<file path="src/rtl/aes128_package.sv">
// Shared types and tower-field GF(((2^2)^2)^2) primitives for the S-box datapath.
// Representation: GF(4) = {e,f} -> e*W + f,  W^2 = W + 1
//                 GF(16) = {c,d} -> c*Z + d, Z^2 = Z + M, M = W
//                 GF(256) = {a,b} -> a*Y + b, Y^2 = Y + N, N = W*Z
package aes128_package;

   typedef logic [7:0] bv8_t;
   typedef logic [3:0] bv4_t;
   typedef logic [2:0] bv3_t;
   typedef logic [1:0] bv2_t;

   typedef enum logic [1:0] {IDLE, RUN, DONE} sqrt_state_t;

   localparam int SQRT_MAX_SQ = 7;

   // Field constants; both have trace 1, so each quadratic is irreducible.
   localparam bv2_t GF4_M  = 2'b10;
   localparam bv4_t GF16_N = 4'b1000;

   function automatic bv2_t gf4_mul(input bv2_t a, input bv2_t b);
      logic hh;
      hh = a[1] & b[1];
      return {hh ^ (a[1] & b[0]) ^ (a[0] & b[1]), hh ^ (a[0] & b[0])};
   endfunction

   function automatic bv2_t gf4_sq(input bv2_t a);
      return {a[1], a[1] ^ a[0]};
   endfunction

   function automatic bv2_t gf4_scl_m(input bv2_t a);
      return gf4_mul(a, GF4_M);
   endfunction

   function automatic bv4_t gf16_mul(input bv4_t a, input bv4_t b);
      bv2_t hh;
      hh = gf4_mul(a[3:2], b[3:2]);
      return {hh ^ gf4_mul(a[3:2], b[1:0]) ^ gf4_mul(a[1:0], b[3:2]),
              gf4_scl_m(hh) ^ gf4_mul(a[1:0], b[1:0])};
   endfunction

   // (c*Z + d)^2 = c^2*Z + (c^2*M + d^2)
   function automatic bv4_t gf16_sq(input bv4_t a);
      bv2_t s;
      s = gf4_sq(a[3:2]);
      return {s, gf4_scl_m(s) ^ gf4_sq(a[1:0])};
   endfunction

   function automatic bv4_t gf16_scl_n(input bv4_t a);
      return gf16_mul(a, GF16_N);
   endfunction

   // (a*Y + b)^2 = a^2*Y + (a^2*N + b^2)
   function automatic bv8_t bv8_square(input bv8_t x);
      bv4_t s;
      s = gf16_sq(x[7:4]);
      return {s, gf16_scl_n(s) ^ gf16_sq(x[3:0])};
   endfunction

endpackage

</file>
<file path="src/rtl/bv8_sq.sv">
// Combinational tower-field squaring of one bv8_t.
module bv8_sq
   import aes128_package::*;
(
   input  bv8_t in_x,
   output bv8_t out_y
);

   // Squaring is GF(2)-linear, so this reduces to a fixed XOR network.
   always_comb out_y = bv8_square(in_x);

endmodule

</file>
<file path="src/rtl/bv8_sqrt_iter.sv">
// Iterative Frobenius unit: computes x^(2^n), one squaring per clock.
// n = 7 gives the square root, since x^(2^8) = x in GF(256).
// Handshake: a transfer happens on a rising edge where the sender's valid
// and the receiver's ready are both 1. Upstream: in_valid/out_ready (operand);
// downstream: out_valid/in_ready (result). The result is held until taken.
module bv8_sqrt_iter
   import aes128_package::*;
#(
   parameter int MAX_SQ = SQRT_MAX_SQ
) (
   input  logic in_clock,
   input  logic in_reset,
   input  logic in_valid,
   output logic out_ready,
   input  bv8_t in_data,
   input  bv3_t in_count,
   output logic out_valid,
   input  logic in_ready,
   output bv8_t out_data,
   output logic out_busy
);

   localparam int CW = $clog2(MAX_SQ + 1);

   sqrt_state_t   state_q, state_d;
   bv8_t          acc_q, acc_d;
   bv8_t          acc_sq;
   bv8_t          out_data_q, out_data_d;
   logic [CW-1:0] cnt_q, cnt_d;
   logic [CW-1:0] cnt_in;
   logic          out_ready_q, out_ready_d;
   logic          out_valid_q, out_valid_d;
   logic          out_busy_q, out_busy_d;

   bv8_sq u_sq (
      .in_x  (acc_q),
      .out_y (acc_sq)
   );

   // Clamp the requested count to the largest supported number of squarings.
   always_comb begin
      if (int'(in_count) > MAX_SQ) cnt_in = CW'(MAX_SQ);
      else                         cnt_in = CW'(in_count);
   end

   // Next state, datapath and registered-output values.
   always_comb begin
      state_d = state_q;
      acc_d   = acc_q;
      cnt_d   = cnt_q;
      case (state_q)
         IDLE: begin
            if (in_valid) begin
               acc_d   = in_data;
               cnt_d   = cnt_in;
               state_d = (cnt_in == '0) ? DONE : RUN;
            end
         end
         RUN: begin
            acc_d = acc_sq;
            cnt_d = cnt_q - CW'(1);
            if (cnt_q == CW'(1)) state_d = DONE;
         end
         DONE: begin
            // out_valid is 1 here, so in_ready alone completes the transfer.
            if (in_ready) state_d = IDLE;
         end
         default: state_d = IDLE;
      endcase
      out_ready_d = (state_d == IDLE);
      out_valid_d = (state_d == DONE);
      out_busy_d  = (state_d == RUN);
      // Capture the result only on entry to DONE so it stays put while held.
      if (state_d == DONE && state_q != DONE) out_data_d = acc_d;
      else                                   out_data_d = out_data_q;
   end

   // State and output registers with synchronous reset.
   always_ff @(posedge in_clock) begin
      if (in_reset) begin
         state_q     <= IDLE;
         acc_q       <= '0;
         cnt_q       <= '0;
         out_data_q  <= '0;
         out_ready_q <= 1'b1;
         out_valid_q <= 1'b0;
         out_busy_q  <= 1'b0;
      end else begin
         state_q     <= state_d;
         acc_q       <= acc_d;
         cnt_q       <= cnt_d;
         out_data_q  <= out_data_d;
         out_ready_q <= out_ready_d;
         out_valid_q <= out_valid_d;
         out_busy_q  <= out_busy_d;
      end
   end

   assign out_ready = out_ready_q;
   assign out_valid = out_valid_q;
   assign out_busy  = out_busy_q;
   assign out_data  = out_data_q;

endmodule

</file>
<file path="config.mk">
export PLATFORM = asap7
export DESIGN_NAME = bv8_sqrt_iter
export DESIGN_NICKNAME = d
export VERILOG_FILES = /design/src/rtl/aes128_package.sv /design/src/rtl/bv8_sq.sv /design/src/rtl/bv8_sqrt_iter.sv
export SDC_FILE = /design/constraint.sdc
export NUM_CORES = 1
export LEC_CHECK = 0
export ABC_AREA = 1
export BUFFER_PORTS_ARGS = -buffer_cell BUFx2_ASAP7_75t_R
export CORE_ASPECT_RATIO = 1.25
export CORE_MARGIN = 1.5
export CORE_UTILIZATION = 55
export CORNER = TC
export CTS_CLUSTER_DIAMETER = 15
export CTS_CLUSTER_SIZE = 12
export DETAILED_ROUTE_END_ITERATION = 12
export HOLD_SLACK_MARGIN = 5.0
export PLACE_DENSITY = 0.87
export SLEW_MARGIN = 25
export SYNTH_ARGS = -nofsm -noshare
export SYNTH_HDL_FRONTEND = slang
export SYNTH_SLANG_ARGS = --single-unit
</file>
<file path="constraint.sdc">
# times in ps, capacitances in fF
create_clock -name in_clock -period 230 [get_ports in_clock]
set_input_delay 34.5 -clock in_clock [delete_from_list [all_inputs] [get_ports in_clock]]
set_output_delay 34.5 -clock in_clock [all_outputs]
set_load 1 [all_outputs]
</file>
[Yosys cells after proc, flatten, opt, wreduce, memory -nomap -nowiden]
Index checks and enable logic that the tools add are counted.
Cells by class
  equal/unequal tests: 7
  add/subtract/negate cells: 1
  reduce and logical (&&, ||, !) cells: 6
  bitwise operators: 12
  multiplexer cells: 9
Operators with widths (count)
  one-hot mux 8 bit (2 select lines): 1
  two-way mux 2 bit: 4
  two-way mux 8 bit: 1
  bitwise XOR 1 bit: 8
  one-hot mux 2 bit (3 select lines): 1
  one-hot mux 3 bit (2 select lines): 1
  bitwise XOR 2 bit: 3
  equality test 2 x 1 -> 1 bit (second input constant): 2
  equality test 2 bit (second input constant): 2
  zero test 2 bit: 2
  != test 2 bit (second input constant): 2
  bitwise XOR 4 bit: 1
  equality test 3 x 1 -> 1 bit (second input constant): 1
  zero test 3 bit: 1
  two-way mux 3 bit: 1
  subtractor 3 x 1 -> 3 bit (second input constant): 1
  AND reduction 2 bit: 1
  nonzero test 2 bit: 1
  logical AND 1 bit: 1
Storage, ports and cells
  register bits: 24
  output and inout port bits: 11
  input bits: 15
  logic and storage cells: 42

[Longest topological paths before layout]
Gate-level depths: netlist of run 1.
  word-level depth: 7
  mapped depth: 8
  mapped depth without buffers: 8

[Cells and area by module]
From an unflattened synthesis of run 1, not the netlist that was laid out.
Unflattened totals
  cell total of the unflattened synthesis: 177
  area, all modules: 21.987 µm²
By module, submodules not included
  bv8_sqrt_iter: instances 1, seq. area each 6.415 µm², area an instance 19.056 µm², cells each 154
  bv8_sq: instances 1, seq. area each 0.000 µm², area an instance 2.931 µm², cells each 23

[Worst setup path before layout of run 1]
OpenSTA, ideal clock, no wires.
  kind: register to register
  start point: register state_q[1]
  end point: register out_data_q[2], in the netlist out_data[2]
  library setup time: 21.2 ps
  path buffers: 0
  path slack: 5.4 ps
  arrival time: 203.5 ps
  data required time: 208.8 ps
  clock period less this slack: 224.6 ps
  cell stages (with the launch flop): 8
  cells stage by stage: DFFHQNx1 > INVx4 > NOR2x2 > INVx1 > OAI21x1 > AOI21x1 > AOI21x1 > AOI21x1
On the way
  longest elaborated chain between the ends: 4
  elaborated cells between the ends (all ways): 11
  those cells by class: 4 x eq/ne; 5 x mux; 2 x reduce/logical
RTL lines
  from (decl): RTL line bv8_sqrt_iter.sv:25  | sqrt_state_t state_q, state_d;
  from (signal assigned): RTL line bv8_sqrt_iter.sv:89  | state_q <= state_d;
  equality test 2 bit (tied with other cells): RTL line bv8_sqrt_iter.sv:51  | case (state_q)
  one-hot mux 2 bit (3 select lines): RTL line bv8_sqrt_iter.sv:51
  equality test 2 bit: RTL line bv8_sqrt_iter.sv:74  | if (state_d == DONE && state_q != DONE) out_data_d = acc_d;
  logical AND 1 bit: RTL line bv8_sqrt_iter.sv:74
  to (signal assigned): RTL line bv8_sqrt_iter.sv:92  | out_data_q <= out_data_d;
  to (decl): RTL line bv8_sqrt_iter.sv:28  | bv8_t out_data_q, out_data_d;
Several ways; a longest one is shown, not always the timed one.
A chain may end at the register's enable or synchronous reset.

[Worst setup path after layout of run 1]
  start point: register state_q[1]
  end point: register out_data_q[3], in the netlist out_data[3]
Same word-level chain as after synthesis.

==> results of run 1 <==
## metrics by stage
step	TNS (ps)	setup slack, ps	instance area, µm²	hold WS, ps	power [mW]
after floorplan	0	5.37	17.9	43.6	0.234
after global placement	0	7.00	21.7	53.1	0.256
after detailed placement	-3.98	-1.37	21.7	53.7	0.259
after CTS	0	0.824	22.1	7.64	0.311
after global routing	-13.3	-3.85	22.4	7.90	0.321
final	0	2.06	22.4	8.08	0.313
## cells by family after synthesis
logic type	after synthesis	share of synthesized area (%)
AO/OA/AOI/OAI	36	23.4
flip-flops	22	35.8
AND/OR/NAND/NOR	40	20.9
XOR/XNOR	13	11.6
buffers and inverters	28	8.22
## power breakdown
group          leakage, nW  switching, mW  internal (mW)
combinational         13.9         0.0574         0.0610
sequential            4.92        0.00873          0.130
clock                0.341         0.0351         0.0214
## layout make-up
cell class / instances / area, µm² / area share (%)
Tap cell: 46 / 1.34 / 5.99
Multi-Input combinational cell: 89 / 10.0 / 44.7
Timing Repair Buffer: 38 / 3.13 / 14.0
Inverter: 25 / 1.17 / 5.20
Clock buffer: 4 / 0.335 / 1.50
Sequential cell: 22 / 6.42 / 28.6
## worst reg2reg max path, stage by stage, from the launching register on
cell	delay, ps
DFFHQNx1	68
BUFx6f	24
INVx4	7
NOR2x2	15
NAND2x1	19
NAND2x2	24
BUFx6f	27
OAI21x1	14
AOI21x1	17
## state kept, by name, summed over array words and instances, names as in the netlist
signal and count:
cnt_q 3, out_busy 1, out_data 8, out_ready 1
state_q 1, acc_q 8
## final timing paths
| check | endpoint | slack [ps] | depth (start not counted) |
|---|---|---|---|
| max | out_data[3] | 2 | 8 |
| min | cnt_q[2] | 8 | 3 |
| max reg2reg | out_data[3] | 2 | 8 |
| min reg2reg | out_data[7] | 52 | 1 |
## routing by layer
layer | track usage [%] | share of wire [%] | wire length [µm]
M6 | 0 | 0 | 0
M5 | 2.28 | 5.5 | 19
M3 | 12.3 | 54 | 188
M7 | 0 | 0 | 0
M4 | 1.66 | 7.2 | 25
M2 | 10.6 | 33 | 115
## timing repair
item / CTS / global route
pin swaps: 0 / 1
endpoints found under the setup margin: 5 / 7
setup buffers: 1 / 3
## cells in the final DEF (no fill, tap or decap), types with 2 or more instances in the layout
| cell | count |
|---|---|
| AND3x1 | 7 |
| INVx1 | 22 |
| DFFHQNx1 | 22 |
| NOR2x1 | 14 |
| OA21x2 | 5 |
| AO21x1 | 5 |
| OR3x1 | 3 |
| XOR2x2 | 11 |
| OAI21x1 | 7 |
| BUFx2 | 28 |
| AOI21x1 | 11 |
| XNOR2x2 | 2 |
| AOI22x1 | 5 |
| BUFx6f | 3 |
| AND2x2 | 3 |
| AO22x1 | 2 |
| BUFx3 | 10 |
| NOR2x2 | 2 |
| INVx2 | 2 |
| NAND2x1 | 8 |
==> qor.yml, run 1 <==
hold_viol_final: 0
status: "completed"
vias: 1241
fin_nets: 194
clock_latency_ps: 49
critPathCaptureType: "flop"
rsz0062_at_grt: "true"
crit_slowest_cell: "DFFHQNx1"
nFillCells: 164
cap_violations: 0
die_h_um: 9.38
grtUsageTotal_pct: 5.58
crit_buf_inv: 3
leakagePower_nw: 19.2
routabilityCongestion: 0.497
hold_buffers: 0
path_cells: "BUFx6f > INVx4 > NOR2x2 > NAND2x1 > NAND2x2 > BUFx6f > OAI21x1 > AOI21x1"
instances_no_fill: 224
p_per_area_mw_per_mm2: 14000
initial_utilization_pct: 56.8
grt_max_degree: 13
synth_top_area_share_pct: 35.8
clk_pin_slew_ps: 38
drc_errors: 0
core_area_um2: 31.5
finalSetupViolCount: 0
slowest_delay_ps: 68
htreeDepth: 1
n_antenna_cell: 0
vias_per_cell: 5.54
wirelength_um: 348
cts_tree: "built"
period_needed_ps: 228
synth-seq-cells: 22
area_growth_syn_to_layout_pct: 25.2
cpLargestDelayFamily: "flip-flops"
cpMostUsedCell: "BUFx6f"
row_count: 23
postSynth.asyncResetShare_pct: 0
grt_pass1_wl_um: 552
grt_overflow_total: 0
cts_resized: 0
ys.warnings.count: 1
hp-class: "in -> reg"
first_iter_violations: 39
min_from: "in_count[2]"
antenna_left: 0
hpwl_um: 278
avgRoutedWirePerCell_um: 1.55
io_pins: 26
cts_root_buf: "BUFx2"
period_share_pct: 99.1
drt-pass1-iter-count: 3
max_slew_margin_pct: 67.0
dp.cells: 216
critical_path_class: "reg -> reg"
die-area_um2: 76.0
cp_data_required_time_ps: 265
syn_area_um2: 17.9
synth_flop_cell: "DFFHQNx1"
synth_cell_type_count: 25
arrival_ps: 263
clock-sinks: 22
drive_above_1_share_pct: 39.9
fin_util_pct: 71.1
finalClockSkew_ps: 4.48
r2r-start: "state_q[1]"
die_w_um: 8.10
maxClockFrequency_mhz: 4390
grt_pass1_vias: 1242
synth_area_leaders: "DFFHQNx1 36%, XOR2x2 9.9%, AOI21x1 7.2%"
io_buffers: 25
seq_area_frac_synth_pct: 35.8
synth_cells: 139
worst_pin_slew_ps: 106
synth.top_cells.by_count: "22 x DFFHQNx1, 22 x INVx1, 14 x NOR2x1"
syn_nets: 154
report.final.slew_viol_count: 0
start_kind: "flop"
synth.largest_area_cell: "DFFHQNx1"
syn_avg_cell_area_um2: 0.129
vdd_drop_max_mv: 8.20
clk_path_buf_depth: 2
cts-buffers-inserted: 3
worstPathMaxFanout: 8
crit_path_start: "state_q[1]"
(Power assumes the default switching activity.)
==> run 2, diff against run 1 <==
--- a/config.mk
+++ b/config.mk
@@ -7,9 +7,11 @@
 export LEC_CHECK = 0
 export ABC_AREA = 1
 export BUFFER_PORTS_ARGS = -buffer_cell BUFx2_ASAP7_75t_R
+export CELL_PAD_IN_SITES_DETAIL_PLACEMENT = 0
+export CELL_PAD_IN_SITES_GLOBAL_PLACEMENT = 1
 export CORE_ASPECT_RATIO = 1.25
 export CORE_MARGIN = 1.5
-export CORE_UTILIZATION = 55
+export CORE_UTILIZATION = 43
 export CORNER = TC
 export CTS_CLUSTER_DIAMETER = 15
 export CTS_CLUSTER_SIZE = 12
==> run 2 against run 1 <==
Effect of this change:
- hold slack worse by 1.2 ps
- first-iteration DRC count decreased by 36%
- via count fell by 2.8%
- sequential cell count unchanged
- largest power group unchanged
- design area is 0.65% lower
- fmax up 2.5%
- sequential share of layout area up 0.19 points
- highest routed layer unchanged
- power down 1.3%
- sequential power barely moved
- setup slack gained 5.6 ps
- wire length is 6.9% lower
==> qor.yml, run 2 (same netlist as run 1, synthesis figures left out) <==
status: "completed"
area_growth_syn_to_layout_pct: 24.4
antenna_left: 0
max_slew_margin_pct: 66.1
tns_ps: 0
cts_tree: "built"
vdd_drop_max_mv: 5.93
leakagePower_nw: 18.5
start_kind: "flop"
core_area_um2: 40.2
cts_resized: 0
io_pins: 26
wirelength_um: 324
cap_violations: 0
clk_pin_slew_ps: 38
reg2reg_setup_slack_ps: 8
switching_share_pct: 32.0
cts-buffers-inserted: 3
period_needed_ps: 222
r2r-start: "state_q[1]"
instances_no_fill: 227
dp.cells: 221
n_antenna_cell: 0
worst_pin_slew_ps: 108
clock-sinks: 22
io_buffers: 25
worstRegToRegCells: 8
grt_overflow_total: 0
clock_latency_ps: 48
p_per_area_mw_per_mm2: 13900
timing.rr.end: "out_data[3]"
vias: 1206
hold_viol_final: 0
p_int_mw: 0.210
cp_data_required_time_ps: 264
worstPathMaxFanout: 10
p_switching_mw: 0.0991
layout_commonest_cell: "BUFx2"
grt_pass1_vias: 1248
grt_pass1_wl_um: 538
maxClockFrequency_mhz: 4500
finalClockSkew_ps: 4.11
initial_utilization_pct: 44.6
vias_per_cell: 5.31
p_seq_share_pct: 44.9
drc_errors: 0
dr_wl_m3_um: 168
cts_setup_buffers: 0
routabilityCongestion: 0.491
clk_path_buf_depth: 2
grt_max_degree: 13
avgRoutedWirePerCell_um: 1.43
die_w_um: 8.77
min_from: "in_count[2]"
critical_path_class: "reg -> reg"
fin_nets: 191
report.final.slew_viol_count: 0
hold_buffers: 0
htreeDepth: 1
die-area_um2: 89.6
pwr-share-clk_pct: 18.2
critPathCaptureType: "flop"
drive_above_1_share_pct: 38.9
die_h_um: 10.2
finalSetupViolCount: 0
hold_path_depth: 3
hpwl_um: 271
wl_m4_um: 26
hp-class: "in -> reg"
period_share_pct: 96.7
m2_length_um: 113
first_iter_violations: 25
timing.hold.ws_ps: 6.90
min_delay_worst_endpoint: "cnt_q[2]"
arrival_ps: 257
drt-pass1-iter-count: 2
grtUsageTotal_pct: 4.67
final_cell_mix: "28 x BUFx2, 22 x INVx1, 22 x DFFHQNx1, 14 x NOR2x1"
cts_root_buf: "BUFx2"
row_count: 26
comb_power_share_pct: 36.9
==> run 2: cell types whose count changed in the layout (fill, tap and decap cells not counted) <==
cell and delta:
BUFx6f -1, BUFx3 -2
==> run 2: cell type report <==
cell class              instances  area [µm²]
repair buffers                 35        2.81
multi-input cells              89        10.0
inverters                      25        1.17
clock buffers                   4       0.335
well taps                      52        1.52
fillers                       230        17.9
flip-flops and latches         22        6.42
==> run 2: critical path, cell delays in order, from the launching register on <==
cell	delay, ps
DFFHQNx1	62
BUFx3	25
INVx4	9
NOR2x2	16
NAND2x1	18
NAND2x2	19
BUFx6f	26
OAI21x1	13
AOI21x1	17
==> run 2: how the worst max path moves through the flow <==
stage | startpoint | slack, ps | cells after the start | end
after floorplan | state_q[1] | 5 | 7 | out_data[2]
after global placement | state_q[1] | 12 | 6 | out_data[4]
after detailed placement | state_q[1] | 7 | 6 | out_data[3]
after CTS | state_q[1] | 3 | 6 | out_data[3]
after global routing | state_q[1] | -0.6 | 8 | out_data[3]
final | state_q[1] | 8 | 8 | out_data[3]
==> run 2: power by group through the flow <==
stage,Clock [mW],Combinational [mW],Sequential [mW]
after detailed placement,0,0.113,0.145
after CTS,0.0577,0.113,0.140
after global placement,0,0.111,0.145
after floorplan,0,0.0897,0.144
after global routing,0.0602,0.120,0.140
final,0.0564,0.114,0.139
==> run 2: per-layer routing <==
| metal | track usage, % | share of wire [%] |
|---|---|---|
| M5 | 2.07 | 4.6 |
| M3 | 10.3 | 52 |
| M6 | 0 | 0 |
| M2 | 8.32 | 35 |
| M7 | 0 | 0 |
| M4 | 2.00 | 8.0 |
==> run 2: metrics by stage <==
stage / utilization (%) / setup WS (ps) / area [µm²] / total power [mW]
3_3_place_gp: 54.1 / 12.4 / 21.8 / 0.256
2_1_floorplan: - / 5.37 / 17.9 / 0.234
6_report: 55.4 / 7.68 / 22.3 / 0.309
4_1_cts: 55.0 / 2.57 / 22.1 / 0.310
3_5_place_dp: 54.1 / 6.83 / 21.8 / 0.258
5_1_grt: 55.4 / -0.632 / 22.3 / 0.320
==> run 3, diff against run 2 <==
--- a/config.mk
+++ b/config.mk
@@ -10,7 +10,6 @@
 export CELL_PAD_IN_SITES_DETAIL_PLACEMENT = 0
 export CELL_PAD_IN_SITES_GLOBAL_PLACEMENT = 1
 export CORE_ASPECT_RATIO = 1.25
-export CORE_MARGIN = 1.5
 export CORE_UTILIZATION = 43
 export CORNER = TC
 export CTS_CLUSTER_DIAMETER = 15
==> run 3 against run 2 <==
Effect of this change:
- clock skew fell by 0.44 ps
- sequential cell count did not move
- sequential power about the same
- critical path type unchanged
- highest routed layer unchanged
==> qor.yml, run 3 (same netlist as run 1, synthesis figures left out) <==
hpwl_um: 265
period_share_pct: 96.3
die-area_um2: 71.6
status: "completed"
rsz0062_at_grt: "true"
vias_per_cell: 5.38
clk_path_buf_depth: 2
avgRoutedWirePerCell_um: 1.41
start_kind: "flop"
worstPathMaxFanout: 5
drt-pass1-iter-count: 2
arrival_ps: 269
area_growth_syn_to_layout_pct: 24.3
clk_pin_slew_ps: 37
htreeDepth: 1
finalWorstSetupSlack_ps: 8.46
leakagePower_nw: 18.5
critPathCaptureType: "flop"
layout_commonest_cell: "BUFx2"
wirelength_um: 321
crit_buf_inv: 2
critical_path_class: "reg -> reg"
die_w_um: 7.77
fin_nets: 192
cpLargestDelayFamily: "simple AND/OR/NAND/NOR gates"
cpMostUsedCell: "NOR2x2"
hold_viol_final: 0
post-place-ws_ps: 4.56
cp_data_required_time_ps: 278
worst_pin_slew_ps: 107
vdd_drop_max_mv: 5.81
final_cell_mix: "29 x BUFx2, 22 x DFFHQNx1, 21 x INVx1, 14 x NOR2x1"
cap_violations: 0
report.final.slew_viol_count: 0
hp-class: "in -> reg"
cts_root_buf: "BUFx2"
vias: 1221
cts-buffers-inserted: 3
tns_ps: 0
nFillCells: 238
io_buffers: 25
first_iter_violations: 16
clock_latency_ps: 47
path_cells: "INVx4 > NOR2x2 > NOR2x2 > BUFx3 > AOI22x1 > AND3x1 > NOR2x1"
crit_slowest_cell: "DFFHQNx1"
finalSetupViolCount: 0
antenna_left: 0
grt_pass1_vias: 1306
grtUsageTotal_pct: 5.90
grt_pass1_wl_um: 540
die_h_um: 9.21
slowest_delay_ps: 75
clock-sinks: 22
finalClockSkew_ps: 3.67
n_antenna_cell: 0
cts_tree: "built"
core_area_um2: 40.2
max_slew_margin_pct: 66.6
io_pins: 26
drc_errors: 0
initial_utilization_pct: 44.6
row_count: 26
drive_above_1_share_pct: 40.0
p_per_area_mw_per_mm2: 13600
period_needed_ps: 222
reg2reg_setup_slack_ps: 8
hold_buffers: 0
maxClockFrequency_mhz: 4510
grt_max_degree: 13
timing.hold.ws_ps: 8.45
routabilityCongestion: 0.519
grt_overflow_total: 0
[run 3: cell types whose count changed in the layout (fill, tap and decap cells not counted)]
cell | before | now
INVx2 | 2 | 3
AND3x2 | 0 | 1
BUFx4f | 1 | 0
AND3x1 | 7 | 6
INVx1 | 22 | 21
BUFx2 | 28 | 29
[run 3: final timing paths]
kind,from,end,cells after the start
worst max-delay path,state_q[1],out_data[6],7
worst min-delay path,in_count[2],cnt_q[2],3
worst max register to register,state_q[1],out_data[6],7
worst min register to register,out_data[7],out_data[7],1
[run 3: per-stage QoR]
step,instances,area [µm²],power (mW),utilization (%)
5_1_grt,227,22.2,0.312,55.4
6_report,227,22.2,0.302,55.4
4_1_cts,224,22.0,0.301,54.7
3_3_place_gp,221,21.8,0.256,54.1
2_1_floorplan,139,17.9,0.234,-
3_5_place_dp,221,21.8,0.258,54.1
[run 3: power breakdown]
group          leakage (nW)  switching, mW  internal, mW
Sequential             4.92        0.00988         0.130
Clock                 0.205         0.0333        0.0137
Combinational          13.4         0.0551        0.0600
Total                  18.5         0.0983         0.203
[run 3: metal layers]
metal / share of wire, % / wire [µm] / GRT usage (%)
M2: 35 / 111 / 11.3
M3: 52 / 167 / 12.7
M6: 0 / 0 / 0
M4: 7.8 / 25 / 2.08
M5: 5.0 / 16 / 2.44
M7: 0 / 0 / 0
[run 3: worst reg2reg max path, delay by kind of cell, from the launching register on]
family	cells	stage delay, ps
compound gates	1	22
buf+inv	2	41
flops	1	75
simple gates	4	84
[run 3: layout make-up]
class | instances | area [µm²] | area share [%]
multi-input combinational | 89 | 10.0 | 45.1
inverter | 25 | 1.18 | 5.31
tap | 52 | 1.52 | 6.82
sequential | 22 | 6.42 | 28.8
clock buffer | 3 | 0.219 | 0.983
timing repair buffer | 36 | 2.89 | 13.0
[run 3: what timing repair did]
action / 4_1_cts / 5_1_grt
pin swaps: 0 / 2
endpoints found under the hold margin: 0 / 0
gates cloned: 0 / 1
gates resized for setup: 1 / 1
setup buffers: 0 / 2
setup endpoints to repair: 1 / 6
